[src/rtl/cuptor_multizone_ctrl.sv]
// ---------------------------------------------------------------------------
// cuptor_multizone_ctrl
//
// Multi-zone electric-oven controller with an APB register slave. Each of
// NUM_ZONES heating zones has its own setpoint, cook time, remaining-time
// counter and IDLE/PREHEAT/COOK/PAUSE/DONE state machine. A shared
// prescaler produces the time-unit tick for all zones.
//
// Register map (zone z at base 4*z):
//   +0 CTRL        W: bit0 start, bit1 abort (strobes)   R: state code
//   +1 TIME_SET    RW
//   +2 TEMP_SET    RW
//   +3 TIME_REMAIN RO
//   0x20 DONE (R, W1C)   0x21 IRQ_MASK (RW)   0x22 STATUS (RO, bit0 = door)
//   Anything else reads 0 and ignores writes.
//
// Ports:
//   clk, reset        system clock, synchronous active-high reset
//   paddr/psel/penable/pwrite/pwdata/prdata/pready   APB slave (0 wait states)
//   door              1 = door closed
//   temp_meas         measured temperature, zone z at [z*TEMP_W +: TEMP_W]
//   heater_en         heater drive per zone
//   timeout           per-zone done flags (mirror of DONE)
//   mod_ready         high while any done flag is set
//   irq               |(done & irq_mask)
//
// TIME_W and TEMP_W must not exceed the 8-bit APB data width.
// ---------------------------------------------------------------------------
module cuptor_multizone_ctrl #(
  parameter int NUM_ZONES = 2,
  parameter int TIME_W    = 8,
  parameter int TEMP_W    = 8,
  parameter int TICK_DIV  = 50
) (
  input  logic                        clk,
  input  logic                        reset,
  input  logic [7:0]                  paddr,
  input  logic                        psel,
  input  logic                        penable,
  input  logic                        pwrite,
  input  logic [7:0]                  pwdata,
  output logic [7:0]                  prdata,
  output logic                        pready,
  input  logic                        door,
  input  logic [NUM_ZONES*TEMP_W-1:0] temp_meas,
  output logic [NUM_ZONES-1:0]        heater_en,
  output logic [NUM_ZONES-1:0]        timeout,
  output logic                        mod_ready,
  output logic                        irq
);

  typedef enum logic [2:0] {
    ST_IDLE    = 3'd0,
    ST_PREHEAT = 3'd1,
    ST_COOK    = 3'd2,
    ST_PAUSE   = 3'd3,
    ST_DONE    = 3'd4
  } zone_state_t;

  localparam int PRESC_W = (TICK_DIV > 1) ? $clog2(TICK_DIV) : 1;

  // -------------------------------------------------------------------------
  // Shared prescaler: one-cycle tick on the cycle the counter wraps.
  // -------------------------------------------------------------------------
  logic [PRESC_W-1:0] presc_reg;
  logic [PRESC_W-1:0] presc_next;
  logic               tick;

  always_comb begin
    tick       = (presc_reg == PRESC_W'(TICK_DIV - 1));
    presc_next = tick ? '0 : presc_reg + PRESC_W'(1);
  end

  // -------------------------------------------------------------------------
  // APB decode
  // -------------------------------------------------------------------------
  logic                 wr_en;
  logic                 rd_setup;
  logic                 zone_space;
  logic [NUM_ZONES-1:0] w1c_mask;
  logic [NUM_ZONES-1:0] done_set;
  logic [NUM_ZONES-1:0] done_reg;
  logic [NUM_ZONES-1:0] done_next;
  logic [NUM_ZONES-1:0] irq_mask_reg;
  logic [7:0]           rdata;

  // Per-zone register views, flattened so the read mux can see them.
  logic [NUM_ZONES*3-1:0]      state_flat;
  logic [NUM_ZONES*TIME_W-1:0] time_set_flat;
  logic [NUM_ZONES*TIME_W-1:0] remain_flat;
  logic [NUM_ZONES*TEMP_W-1:0] temp_set_flat;

  assign wr_en      = psel & penable & pwrite;
  assign rd_setup   = psel & ~penable & ~pwrite;
  assign zone_space = (paddr[7:5] == 3'b000);
  assign w1c_mask   = (wr_en && paddr == 8'h20) ? pwdata[NUM_ZONES-1:0] : '0;

  // A completion in the same cycle as a W1C of that bit keeps the bit set.
  assign done_next  = (done_reg & ~w1c_mask) | done_set;

  // -------------------------------------------------------------------------
  // Zones
  // -------------------------------------------------------------------------
  genvar gi;
  generate
    for (gi = 0; gi < NUM_ZONES; gi++) begin : g_zone
      zone_state_t       state_reg;
      zone_state_t       state_next;
      logic [TIME_W-1:0] remain_reg;
      logic [TIME_W-1:0] remain_next;
      logic [TIME_W-1:0] time_set_reg;
      logic [TEMP_W-1:0] temp_set_reg;
      logic              zone_wr;
      logic              start;
      logic              abort;
      logic              done_set_z;
      logic              temp_ok;
      logic [TEMP_W-1:0] temp_z;

      assign temp_z  = temp_meas[gi*TEMP_W +: TEMP_W];
      assign temp_ok = (temp_z >= temp_set_reg);
      assign zone_wr = wr_en && zone_space && (paddr[4:2] == 3'(gi));
      assign start   = zone_wr && (paddr[1:0] == 2'd0) && pwdata[0];
      assign abort   = zone_wr && (paddr[1:0] == 2'd0) && pwdata[1];

      // Priority: abort > door-open pause > tick decrement > start.
      always_comb begin
        state_next  = state_reg;
        remain_next = remain_reg;
        done_set_z  = 1'b0;
        if (abort) begin
          state_next  = ST_IDLE;
          remain_next = '0;
        end else begin
          case (state_reg)
            ST_IDLE: begin
              if (start && door && (time_set_reg != '0)) begin
                state_next  = ST_PREHEAT;
                remain_next = time_set_reg;
              end
            end
            ST_PREHEAT: begin
              if (!door) begin
                state_next = ST_PAUSE;
              end else if (temp_ok) begin
                state_next = ST_COOK;
              end
            end
            ST_COOK: begin
              if (!door) begin
                state_next = ST_PAUSE;
              end else if (tick) begin
                // <= 1 rather than == 1 so a zero count can never wrap.
                if (remain_reg <= TIME_W'(1)) begin
                  remain_next = '0;
                  state_next  = ST_DONE;
                  done_set_z  = 1'b1;
                end else begin
                  remain_next = remain_reg - TIME_W'(1);
                end
              end
            end
            ST_PAUSE: begin
              if (door) begin
                state_next = ST_PREHEAT;
              end
            end
            ST_DONE: begin
              if (w1c_mask[gi]) begin
                state_next = ST_IDLE;
              end
            end
            default: begin
              state_next = ST_IDLE;
            end
          endcase
        end
      end

      always_ff @(posedge clk) begin
        if (reset) begin
          state_reg    <= ST_IDLE;
          remain_reg   <= '0;
          time_set_reg <= '0;
          temp_set_reg <= '0;
        end else begin
          state_reg  <= state_next;
          remain_reg <= remain_next;
          if (zone_wr && paddr[1:0] == 2'd1) begin
            time_set_reg <= pwdata[TIME_W-1:0];
          end
          if (zone_wr && paddr[1:0] == 2'd2) begin
            temp_set_reg <= pwdata[TEMP_W-1:0];
          end
        end
      end

      assign done_set[gi]                       = done_set_z;
      assign state_flat[gi*3 +: 3]              = state_reg;
      assign time_set_flat[gi*TIME_W +: TIME_W] = time_set_reg;
      assign remain_flat[gi*TIME_W +: TIME_W]   = remain_reg;
      assign temp_set_flat[gi*TEMP_W +: TEMP_W] = temp_set_reg;

      // Setpoint changes take effect on the heater immediately.
      assign heater_en[gi] = (state_reg == ST_PREHEAT) ||
                             ((state_reg == ST_COOK) && !temp_ok);
    end
  endgenerate

  // -------------------------------------------------------------------------
  // Read mux (captured into prdata during the setup phase)
  // -------------------------------------------------------------------------
  always_comb begin
    rdata = 8'h00;
    for (int z = 0; z < NUM_ZONES; z++) begin
      if (zone_space && paddr[4:2] == 3'(z)) begin
        case (paddr[1:0])
          2'd0:    rdata = 8'(state_flat[z*3 +: 3]);
          2'd1:    rdata = 8'(time_set_flat[z*TIME_W +: TIME_W]);
          2'd2:    rdata = 8'(temp_set_flat[z*TEMP_W +: TEMP_W]);
          default: rdata = 8'(remain_flat[z*TIME_W +: TIME_W]);
        endcase
      end
    end
    case (paddr)
      8'h20:   rdata = 8'(done_reg);
      8'h21:   rdata = 8'(irq_mask_reg);
      8'h22:   rdata = {7'b0, door};
      default: ;
    endcase
  end

  // -------------------------------------------------------------------------
  // Shared registers
  // -------------------------------------------------------------------------
  always_ff @(posedge clk) begin
    if (reset) begin
      presc_reg    <= '0;
      done_reg     <= '0;
      irq_mask_reg <= '0;
      prdata       <= 8'h00;
    end else begin
      presc_reg <= presc_next;
      done_reg  <= done_next;
      if (wr_en && paddr == 8'h21) begin
        irq_mask_reg <= pwdata[NUM_ZONES-1:0];
      end
      if (rd_setup) begin
        prdata <= rdata;
      end
    end
  end

  assign pready    = 1'b1;
  assign timeout   = done_reg;
  assign mod_ready = |done_reg;
  assign irq       = |(done_reg & irq_mask_reg);

endmodule

[config.mk]
export PLATFORM = asap7
export DESIGN_NAME = cuptor_multizone_ctrl
export DESIGN_NICKNAME = d
export VERILOG_FILES = /design/src/rtl/cuptor_multizone_ctrl.sv
export SDC_FILE = /design/constraint.sdc
export NUM_CORES = 1
export LEC_CHECK = 0
export ABC_AREA = 0
export BUFFER_PORTS_ARGS = -buffer_cell BUFx2_ASAP7_75t_R
export CAP_MARGIN = 15
export CORE_AREA = 1.5 1.5 14.8 16.4
export CORNER = TC
export DETAILED_ROUTE_END_ITERATION = 12
export DIE_AREA = 0 0 16.3 17.9
export GPL_TIMING_DRIVEN = 0
export PLACE_DENSITY = 0.51
export SLEW_MARGIN = 20
export SYNTH_ARGS = -nofsm -noshare
export SYNTH_HDL_FRONTEND = slang
export SYNTH_SLANG_ARGS = --single-unit
[constraint.sdc]
# times in ps, capacitances in fF
create_clock -name clk -period 405 [get_ports clk]
set_input_delay 101.25 -clock clk [delete_from_list [all_inputs] [get_ports clk]]
set_output_delay 101.25 -clock clk [all_outputs]
set_load 2 [all_outputs]
### Word-level counts from Yosys, hierarchy flattened

Cells that the tools add are included.

* flip-flop bits (word level): 72
* input bits: 38
* logic and storage cells: 148

* add/sub/neg operators: 3
* magnitude comparators: 4
* eq/ne operators: 31
* multiplexer cells: 43
* bitwise operators: 10
* reduce and logical (&&, ||, !) cells: 45

Operators with widths (number)
* 8-bit 2-to-1 mux: 10
* 8-bit case mux with 3 select lines: 3
* 3-bit 2-to-1 mux: 15
* 8-bit case mux with 2 select lines: 2
* 3-bit case mux with 5 select lines: 2
* 8-bit by 6-bit == test with 1-bit output, second input constant: 3
* 1-bit logical AND: 23
* 2-bit != test, second input constant: 10
* 3-bit != test, second input constant: 6
* 8-bit greater-or-equal comparator: 2
* 8-bit by 1-bit <= comparator with 1-bit output, second input constant: 2
* 8-bit nonzero test: 2
* 8-bit by 1-bit subtractor with 8-bit output, second input constant: 2
* 3-bit by 2-bit == test with 1-bit output, second input constant: 4
* 3-bit zero test: 4
* 6-bit AND reduction: 2
* 1-bit 2-to-1 mux: 10
* 2-bit OR reduction: 5
* 3-bit by 1-bit == test with 1-bit output, second input constant: 3
* 4-bit AND reduction: 2
* 6-bit by 1-bit adder with 6-bit output, second input constant: 1
* 3-bit == test, second input constant: 2
* 6-bit == test, second input constant: 1
* 1-bit bitwise AND: 4
* 11 further kinds: 16

### Logic depth before layout (Yosys ltp)

Gate-level depths: netlist (run 1).

* depth after elaboration: 10
* depth in mapped cells: 8

### Worst setup path after synthesis (run 1)

No wires, ideal clock.

* kind: input to output
* from: input port temp_meas[6]
* to: output port heater_en[0]
* arrival: 270.0 ps
* data required time: 303.8 ps
* path slack: 33.7 ps
* stages: 6
* cell sequence: XOR2x2 -> OA211x2 -> OA211x2 -> AO21x1 -> OR3x1 -> AOI21x1

* word-level cells in the longest chain between the ends: 4

RTL lines
* start: declaration: line 45 `input logic [NUM_ZONES*TEMP_W-1:0] temp_meas,`
* 8-bit greater-or-equal comparator: line 121 `assign temp_ok = (temp_z >= temp_set_reg);`
* 1-bit zero test: line 206 `((state_reg == ST_COOK) && !temp_ok);`
* 1-bit logical AND: line 206
* 1-bit logical OR: line 205 `assign heater_en[gi] = (state_reg == ST_PREHEAT) ||`
* end: declaration: line 46 `output logic [NUM_ZONES-1:0] heater_en,`

Every way passes these cells.

### Worst setup path in the final report (run 1)

* from: register g_zone[0].temp_set_reg[7]
* to: output port heater_en[0]

* word-level cells in the longest chain between the ends: 4

RTL lines
* start: declaration: line 112 `logic [TEMP_W-1:0] temp_set_reg;`
* start signal: assignment: line 193 `temp_set_reg <= pwdata[TEMP_W-1:0];`
* 8-bit greater-or-equal comparator: line 121
* 1-bit zero test: line 206
* 1-bit logical AND: line 206
* 1-bit logical OR: line 205

Every way passes these cells.

==> impl_metrics.toml, run 1 <==
[floorplan]
die-area_um2 = 292
fp.dieH_um = 17.9
rows = 54
die_x_um = 16.3
pin_count = 53
initial_core_util_pct = 34.6
coreArea_um2 = 194

[power_and_ir_drop]
vdd_ir_drop_max_v = 0.00251
p_sw_share_pct = 35.2
p_leak_nw = 68.8
p_comb_share_pct = 43.1
p_clk_share_pct = 20.5
intPower_mw = 0.476
power_density_mw_per_mm2 = 9690
p_total_mw = 0.734
seqPwrFrac_pct = 36.4
power_switching_mw = 0.259

[routing]
drc = 0
first_pass_iters = 4
drtIter0Drc = 174
drt-m2-wl_um = 705
vias_per_cell = 7.53
routed_wl_mm = 1.81
detail-route-antenna-nets = 0
vias = 5406
wl_per_cell_um = 2.53
m3_length_um = 929
wl_m4_um = 87

[global_route]
grt_start_max_net_pins = 12
grt_use_total_pct = 7.43
overflow = 0
grt_pass1_vias = 5052
grt_pass1_wl_mm = 2.72

[final_layout]
antenna_cells = 0
drive_above_1_share_pct = 39.8
syn_to_final_growth_pct = 13.1
final_cells = 718
nets = 643
finalInstanceArea_um2 = 75.8

[critical_path]
crit_type = "flip-flop to output port"
r2r_cells = 6
path_depth = 7
cpLargestDelayFamily = "compound AO/OA/AOI/OAI gates"
end_kind = "output port"
critPathMaxStageDelay_ps = 63
crit_buf_inv = 1
path_cells = "XOR2x2 > OA211x2 > OA211x2 > AO21x1 > OR3x1 > AOI21x1 > BUFx3"
cp_max_fo = 2
critPathRequiredTime_ps = 304
worst_path_max_delay_cell = "DFFHQNx1"
cp_data_arrival_time_ps = 327
worst_path_most_repeated_cell = "OA211x2"
critPathLaunchType = "flip-flop"

[cts]
clock_latency_ps = 64
clk_pin_slew_worst_paths_ps = 24
htreeDepth = 3
cts_tree = "built"
cts_buffers = 9
clock_path_buffers = 2
cts_root_buffer = "BUFx4"
postCtsHoldBufs = 0
clkSinkCount = 72

[run_status]
violations = "negative setup slack"
status = "complete, but fails checks"

[synth]
synth_seq_area_share_pct = 31.3
yosys.area_share.xor_xnor_pct = 3.11
syn_nets = 580
synthSimpleGateAreaFrac_pct = 22.8
synth-adder-area-share_pct = 0.392
yosysUniqueCellTypes = 39
ys_ff_latch = 72
synth_comb_area_leader = "compound AO/OA/AOI/OAI gates"
syn-mean-instance-area_um2 = 0.124
ys_warn_count = 1
async_reset_ff_share_pct = 0
synth_area_um2 = 67.0
synth_compound_area_share_pct = 35.1
syn_inst = 542
synth-main-ff-cell = "DFFHQNx1"

[timing]
rsz0062_at_grt = "true"
tns_ps = -23.6
worst_slew_pin_slew_ps = 75.2
post-route-period-util_pct = 106
drv_slew = 0
fin_worst_skew_ps = 3.91
max_freq_mhz = 2330
fin_ws_ps = -23.6
hold_violations = 0
setup_viol = 1
period_needed_ps = 429
slew_headroom_pct = 76.5

[placement]
placed_area_um2 = 73.7
place_inst = 699
place_congestion = 0.569
post-dp-hpwl_mm = 1.42
io_buffer_count = 49

[worst_hold_path]
whs_path_depth = 2
hold_path.class = "primary input to flip-flop"

[flow_run]
drv_cap = 0
-- worst paths after layout --
check                                          startpoint                     end  slack (ps)
worst max-delay path            g_zone[0].temp_set_reg[7]            heater_en[0]         -24
worst min-delay path                                reset              timeout[0]          60
worst min register to register               presc_reg[2]            presc_reg[2]          69
worst max register to register    g_zone[0].remain_reg[4]  g_zone[0].state_reg[1]          96
-- synth_stat cells (6+ instances only) --
library cell | count | area (µm²)
AND2x2 | 21 | 1.84
AND3x1 | 14 | 1.22
AND4x1 | 18 | 1.84
AO21x1 | 58 | 5.07
AO221x1 | 15 | 2.19
AO22x1 | 10 | 1.31
AOI21x1 | 10 | 1.17
BUFx2 | 23 | 1.68
BUFx3 | 6 | 0.525
DFFHQNx1 | 72 | 21.0
INVx1 | 60 | 2.62
NAND2x1 | 62 | 5.42
NOR2x1 | 12 | 1.05
OA211x2 | 72 | 8.40
OA21x2 | 14 | 1.43
OR2x2 | 7 | 0.612
OR3x1 | 11 | 0.962
OR4x1 | 6 | 0.612
XOR2x2 | 8 | 1.28
-- stage by stage --
stage | hold slack, ps | util (%) | setup WS [ps]
global route | 58.7 | 39.1 | -39.4
global placement | 68.3 | 38.1 | -18.9
floorplan | 66.1 | - | 33.7
finish | 60.4 | 39.1 | -23.6
detailed placement | 68.9 | 38.1 | -18.8
CTS | 58.1 | 39.1 | -31.1
-- layout by cell type (no fill, tap or decap), drive strengths merged, types with 4 or more instances in the layout --
| master | count |
|---|---|
| AOI21 | 10 |
| AO221 | 15 |
| AO21 | 61 |
| AND4 | 18 |
| OR4 | 6 |
| NOR2 | 13 |
| OR2 | 7 |
| OA211 | 72 |
| AO22 | 10 |
| XNOR2 | 5 |
| DFFHQN | 72 |
| XOR2 | 8 |
| AND3 | 16 |
| AND2 | 21 |
| INV | 61 |
| OA21 | 14 |
| AND5 | 6 |
| AO211 | 4 |
| NAND2 | 62 |
| OR3 | 11 |
| AOI211 | 4 |
| AO32 | 4 |
| BUF | 96 |
-- repair_timing --
| action | CTS | global route |
|---|---|---|
| setup buffers | 3 | 0 |
| setup endpoints to repair | 1 | 1 |
| gates resized for setup | 1 | 0 |
| endpoints found under the hold margin | 0 | 0 |
| pin swaps | 3 | 0 |
-- cell type report --
class | count | area (µm²)
multi-input cells | 380 | 41.2
clock buffers | 15 | 1.71
flip-flops and latches | 72 | 21.0
tie cells | 1 | 0.0437
repair buffers | 52 | 3.85
inverters | 60 | 2.62
fillers | 980 | 118
plain buffers | 29 | 2.20
clock inverters | 1 | 0.0729
well taps | 108 | 3.15
-- power by group through the flow --
stage / clock [mW] / combinational [mW] / sequential, mW
3_5_place_dp: 0 / 0.314 / 0.276
4_1_cts: 0.152 / 0.316 / 0.267
5_1_grt: 0.159 / 0.332 / 0.269
3_3_place_gp: 0 / 0.313 / 0.276
2_1_floorplan: 0 / 0.270 / 0.273
6_report: 0.151 / 0.317 / 0.267
-- per-layer routing --
metal,vias up,global-route usage (%)
M1,2102,-
M2,3002,15.8
M3,230,15.8
M4,68,1.31
M5,2,3.02
M6,2,0
M7,-,0
-- cell families (layout without fill, tap and decap cells) --
family                     count (synthesis)  count (layout)
DFF                                       72              72
xor gates and xnor gates                  13              13
buffers and inverters                     89             157
other                                      1               1
AOI/OAI and AO/OA                        203             203
and+or+nand+nor                          162             162
adders and majority gates                  2               2
Note: power is estimated with default switching activity, not from simulation.
==> run 2: changes to the inputs <==
--- a/config.mk
+++ b/config.mk
@@ -5,15 +5,16 @@
 export SDC_FILE = /design/constraint.sdc
 export NUM_CORES = 1
 export LEC_CHECK = 0
-export ABC_AREA = 0
+export ABC_AREA = 1
 export BUFFER_PORTS_ARGS = -buffer_cell BUFx2_ASAP7_75t_R
 export CAP_MARGIN = 15
-export CORE_AREA = 1.5 1.5 14.8 16.4
+export CORE_AREA = 1 1 15 16.5
 export CORNER = TC
 export DETAILED_ROUTE_END_ITERATION = 12
-export DIE_AREA = 0 0 16.3 17.9
+export DIE_AREA = 0 0 16 17.5
 export GPL_TIMING_DRIVEN = 0
 export PLACE_DENSITY = 0.51
+export SETUP_SLACK_MARGIN = 50.0
 export SLEW_MARGIN = 20
 export SYNTH_ARGS = -nofsm -noshare
 export SYNTH_HDL_FRONTEND = slang
==> run 2 against run 1 <==
The flow now finishes without violations. Sequential cell count is the same. Cell count grew 12%. Combinational power shrank 63%. Cell area grew 11%. Sequential share of layout area shrank 2.7 points. Core utilization grew 0.078 points. Clock-buffer cell count shrank 3. Largest power group is now sequential cells. Clock power grew 21%. Hold slack gained 1.5 ps. Die area shrank 4.0%. Clock skew grew 1.1 ps. First-iteration DRC count shrank 29%.
==> impl_metrics.toml, run 2 <==
[routing]
drtIter0Drc = 124
vias = 5554
drc = 0
vias_per_cell = 6.90
first_pass_iters = 3
routed_wl_mm = 1.74
detail-route-antenna-nets = 0
wl_per_cell_um = 2.16

[synth]
async_reset_ff_share_pct = 0
synth_area_leaders = "DFFHQNx1 29%, NAND2x1 8.9%, INVx1 6.4%, OA211x2 5.6%, AOI21x1 4.4%"
syn_inst = 612
yosysUniqueCellTypes = 44
ys_ff_latch = 72
synth_seq_area_share_pct = 28.6
ys_warn_count = 1
synth-main-ff-cell = "DFFHQNx1"
syn_nets = 650
yosysTopAreaCell = "DFFHQNx1"
yosysMostFrequentCell = "INVx1"
syn-mean-instance-area_um2 = 0.120
synth_area_um2 = 73.4
synth_top_area_share_pct = 28.6
synth_common_cells = "107 x INVx1, 75 x NAND2x1, 72 x DFFHQNx1"

[power_and_ir_drop]
vdd_ir_drop_max_v = 0.00210
p_leak_nw = 82.2
intPower_mw = 0.371
p_comb_share_pct = 22.2
p_total_mw = 0.528
seqPwrFrac_pct = 43.1
power_switching_mw = 0.157
p_sw_share_pct = 29.7
power_density_mw_per_mm2 = 6280
p_clk_share_pct = 34.7

[timing]
worst_slew_pin_slew_ps = 88.2
hold_violations = 0
period_needed_ps = 380
setup_viol = 0
drv_slew = 0
tns_ps = 0
post-route-period-util_pct = 93.8
rsz0062_at_grt = "true"
max_freq_mhz = 2630
slew_headroom_pct = 72.4
fin_worst_skew_ps = 5.02

[critical_path]
end_kind = "output port"
crit_type = "flip-flop to output port"
critPathRequiredTime_ps = 304
cp_max_fo = 2
critPathLaunchType = "flip-flop"
cp_data_arrival_time_ps = 278

[placement]
place_congestion = 0.556
place_inst = 776
post-dp-hpwl_mm = 1.40
io_buffer_count = 50

[floorplan]
die_x_um = 16
rows = 57
coreArea_um2 = 214
initial_core_util_pct = 34.3
fp.dieH_um = 17.5
die-area_um2 = 280
pin_count = 53

[run_status]
status = "complete, no violations"

[flow_run]
drv_cap = 0

[cts]
htreeDepth = 3
cts_root_buffer = "BUFx4"
cts_tree = "built"
cts_buffers = 9
clk_pin_slew_worst_paths_ps = 24
clkSinkCount = 72
clock_latency_ps = 66
clock_path_buffers = 2

[worst_hold_path]
hold_path.class = "primary input to flip-flop"

[global_route]
gr-usage-m4_pct = 1.15
grt_use_total_pct = 7.70
busiest_layer = "M3"
grt_pass1_wl_mm = 2.69
use_m2_pct = 16.0
grt_start_max_net_pins = 13
use_m3_pct = 16.9
grt_pass1_vias = 5396
overflow = 0

[final_layout]
drive_above_1_share_pct = 32.7
nets = 726
mostFrequentLayoutCells = "105 x INVx1, 73 x NAND2x1, 72 x DFFHQNx1, 60 x BUFx2, 36 x AO21x1"
syn_to_final_growth_pct = 14.5
final_cells = 805
antenna_cells = 0
final_common_cell = "INVx1"
nFillCells = 1102
[run 2: power by group through the flow]
stage / combinational, mW / sequential (mW) / clock, mW
detailed placement: 0.115 / 0.236 / 0
CTS: 0.116 / 0.227 / 0.186
finish: 0.117 / 0.227 / 0.183
floorplan: 0.0925 / 0.235 / 0
global route: 0.122 / 0.228 / 0.192
global placement: 0.114 / 0.237 / 0
[run 2: final timing paths]
kind | endpoint | cells past startpoint | slack [ps] | startpoint
max reg2reg | g_zone[1].remain_reg[5] | 9 | 126 | presc_reg[1]
min reg2reg | g_zone[1].remain_reg[5] | 1 | 63 | g_zone[1].remain_reg[5]
max | heater_en[1] | 8 | 25 | g_zone[1].temp_set_reg[6]
min | timeout[1] | 2 | 62 | reset
[run 2: per-stage QoR]
stage	utilization [%]	cell area [µm²]	worst slack [ps]	hold slack (ps)
5_1_grt	39.2	84.1	12.8	58.8
3_3_place_gp	37.5	80.4	22.1	63.3
6_report	39.2	84.1	25.3	61.9
2_1_floorplan	-	73.4	65.9	60.7
4_1_cts	39.1	83.8	20.1	59.4
3_5_place_dp	37.5	80.4	21.9	62.7
[run 2: what timing repair did]
action                     4_1_cts  5_1_grt
setup buffers                   12        3
gates resized for setup          5        1
setup endpoints to repair        2        2
pin swaps                        6        6
hold buffers                     0        0
[run 2: per-layer routing]
| layer | wire length, µm | vias up |
|---|---|---|
| M7 | 0 | - |
| M6 | 0 | 0 |
| M5 | 85 | 0 |
| M4 | 82 | 71 |
| M3 | 914 | 240 |
| M2 | 658 | 3046 |
| M1 | - | 2197 |
[run 2: worst max-delay path, cell delays in order (launching register included)]
cell and delay, ps:
DFFHQNx1 58, XOR2x2 41, NAND2x2 11, OAI21x1 12
AND2x2 24, INVx2 8, AND2x2 19, AO21x1 20
BUFx3 20
[run 2: area by class of cell]
class | instances | area (µm²) | share of cell area (%)
plain buffers | 25 | 2.45 | 2.91
clock inverters | 2 | 0.190 | 0.225
tie cells | 1 | 0.0437 | 0.0520
well taps | 114 | 3.32 | 3.95
clock buffers | 12 | 2.00 | 2.38
inverters | 113 | 5.09 | 6.05
multi-input cells | 401 | 45.0 | 53.5
repair buffers | 65 | 4.99 | 5.93
flip-flops and latches | 72 | 21.0 | 25.0
[run 2: cell families after synthesis]
logic type / after synthesis / synth area share, %
AOI/OAI and AO/OA: 191 / 30.9
xor gates and xnor gates: 13 / 2.84
adders and majority gates: 1 / 0.179
buffers and inverters: 138 / 10.2
DFF: 72 / 28.6
other: 1 / 0.0596
and+or+nand+nor: 196 / 27.2
==> run 3: changes to the inputs <==
--- a/config.mk
+++ b/config.mk
@@ -6,7 +6,7 @@
 export NUM_CORES = 1
 export LEC_CHECK = 0
 export ABC_AREA = 1
-export BUFFER_PORTS_ARGS = -buffer_cell BUFx2_ASAP7_75t_R
+export BUFFER_PORTS_ARGS = -buffer_cell BUFx4_ASAP7_75t_R
 export CAP_MARGIN = 15
 export CORE_AREA = 1 1 15 16.5
 export CORNER = TC
==> run 3 against run 2 <==
Clock-buffer cell count shrank 1. Global-route usage about the same. Total power down 6.4%. Setup slack got worse by 2.8 ps. Cell area rose by 1.2%. Cell count stayed put. Via count rose by 0.38%. Sequential cell count unchanged. Non-clock buffer count decreased by 2. Critical path type unchanged. Largest power group unchanged.
==> impl_metrics.toml, run 3 (synthesized netlist as in run 2, its figures left out) <==
[power_and_ir_drop]
vdd_ir_drop_max_v = 0.00163
intPower_mw = 0.333
p_comb_share_pct = 24.4
seqPwrFrac_pct = 46.1
power_density_mw_per_mm2 = 5800
p_clk_share_pct = 29.6
p_leak_nw = 83.8
power_switching_mw = 0.161
p_sw_share_pct = 32.6
p_total_mw = 0.494

[routing]
vias = 5575
detail-route-antenna-nets = 0
drtIter0Drc = 97
first_pass_iters = 4
vias_per_cell = 6.93
wl_per_cell_um = 2.19
drc = 0
routed_wl_mm = 1.76

[timing]
tns_ps = 0
hold_violations = 0
slew_headroom_pct = 70.9
worst_slew_pin_slew_ps = 93.0
setup_viol = 0
period_needed_ps = 383
post-route-period-util_pct = 94.5
drv_slew = 0
max_freq_mhz = 2610
rsz0062_at_grt = "true"
fin_worst_skew_ps = 4.61

[cts]
postCtsHoldBufs = 0
cts_buffers = 9
cts_tree = "built"
clk_pin_slew_worst_paths_ps = 25
cts_root_buffer = "BUFx4"
clock_latency_ps = 67
clock_path_buffers = 2
htreeDepth = 3
clkSinkCount = 72

[critical_path]
path_cells = "XOR2x2 > NAND2x2 > OAI21x1 > AND2x2 > INVx2 > AND2x2 > AO21x1 > BUFx4f"
critPathRequiredTime_ps = 304
critPathLaunchType = "flip-flop"
cp_data_arrival_time_ps = 281
cp_max_fo = 2
critPathMaxStageDelay_ps = 58
end_kind = "output port"
r2r_cells = 9
worst_path_max_delay_cell = "DFFHQNx1"
crit_buf_inv = 2
crit_type = "flip-flop to output port"
path_depth = 8
cpLargestDelayFamily = "flip-flops"
worst_path_most_repeated_cell = "AND2x2"

[placement]
post-dp-hpwl_mm = 1.42
placed_area_um2 = 81.9
place_congestion = 0.553
io_buffer_count = 50

[final_layout]
drive_above_1_share_pct = 32.9
finalInstanceArea_um2 = 85.1
final_common_cell = "INVx1"
mostFrequentLayoutCells = "105 x INVx1, 72 x NAND2x1, 72 x DFFHQNx1, 57 x BUFx4, 36 x AO21x1"
syn_to_final_growth_pct = 15.9
nets = 724
antenna_cells = 0

[floorplan]
coreArea_um2 = 214
pin_count = 53
fp.dieH_um = 17.5
die-area_um2 = 280
initial_core_util_pct = 34.3
rows = 57
die_x_um = 16

[worst_hold_path]
whs_path_depth = 2
hold_path.class = "primary input to flip-flop"

[global_route]
grt_use_total_pct = 7.74
grt_pass1_vias = 5342
overflow = 0
grt_start_max_net_pins = 14
grt_pass1_wl_mm = 2.71

[flow_run]
drv_cap = 0

[run_status]
status = "complete, no violations"
-- run 3: cell count changes in the layout (fill, tap and decap cells not counted), moves of 2 or more --
cell    delta
BUFx4f     +2
BUFx4     +48
INVx5      +2
BUFx3      -4
BUFx24     -2
BUFx2     -47
-- run 3: final timing paths --
kind	start	to	slack [ps]
worst min register to register	g_zone[1].remain_reg[5]	g_zone[1].remain_reg[5]	64
worst min-delay path	reset	timeout[1]	61
worst max-delay path	g_zone[1].temp_set_reg[6]	heater_en[1]	22
worst max register to register	presc_reg[1]	g_zone[1].remain_reg[5]	123
-- run 3: area by class of cell --
| type | count | area (µm²) |
|---|---|---|
| Buffer | 25 | 2.45 |
| Clock buffer | 11 | 1.20 |
| Clock inverter | 5 | 0.671 |
| Fill cell | 1086 | 129 |
| Inverter | 113 | 5.09 |
| Multi-Input combinational cell | 401 | 45.1 |
| Sequential cell | 72 | 21.0 |
| Tap cell | 114 | 3.32 |
| Tie cell | 1 | 0.0437 |
| Timing Repair Buffer | 63 | 6.27 |
-- run 3: metrics by stage --
step	hold WS, ps	worst slack, ps	util, %	cells
2_1_floorplan	60.7	65.9	-	612
3_3_place_gp	63.6	11.2	38.2	776
3_5_place_dp	62.8	9.20	38.2	776
4_1_cts	57.5	15.9	39.6	804
5_1_grt	56.2	7.71	39.7	805
6_report	60.8	22.5	39.7	805
-- run 3: routing by layer --
| layer | track usage (%) | wire [µm] | vias to the layer above |
|---|---|---|---|
| M3 | 16.9 | 921 | 230 |
| M2 | 16.0 | 669 | 3075 |
| M6 | 0 | 0 | 0 |
| M5 | 2.82 | 85 | 0 |
| M7 | 0 | 0 | - |
| M1 | - | - | 2195 |
| M4 | 1.82 | 83 | 75 |
-- run 3: power groups by stage --
stage / Combinational [mW] / Clock (mW) / Sequential (mW)
final: 0.120 / 0.146 / 0.227
after detailed placement: 0.119 / 0 / 0.236
after CTS: 0.121 / 0.147 / 0.227
after floorplan: 0.0925 / 0 / 0.235
after global placement: 0.118 / 0 / 0.237
after global routing: 0.126 / 0.155 / 0.228
-- run 3: what timing repair did --
item                                    in CTS  in global routing
pin swaps                                    9                  3
setup buffers                               12                  1
endpoints found under the hold margin        0                  0
resized for setup                            6                  1
endpoints found under the setup margin       2                  2
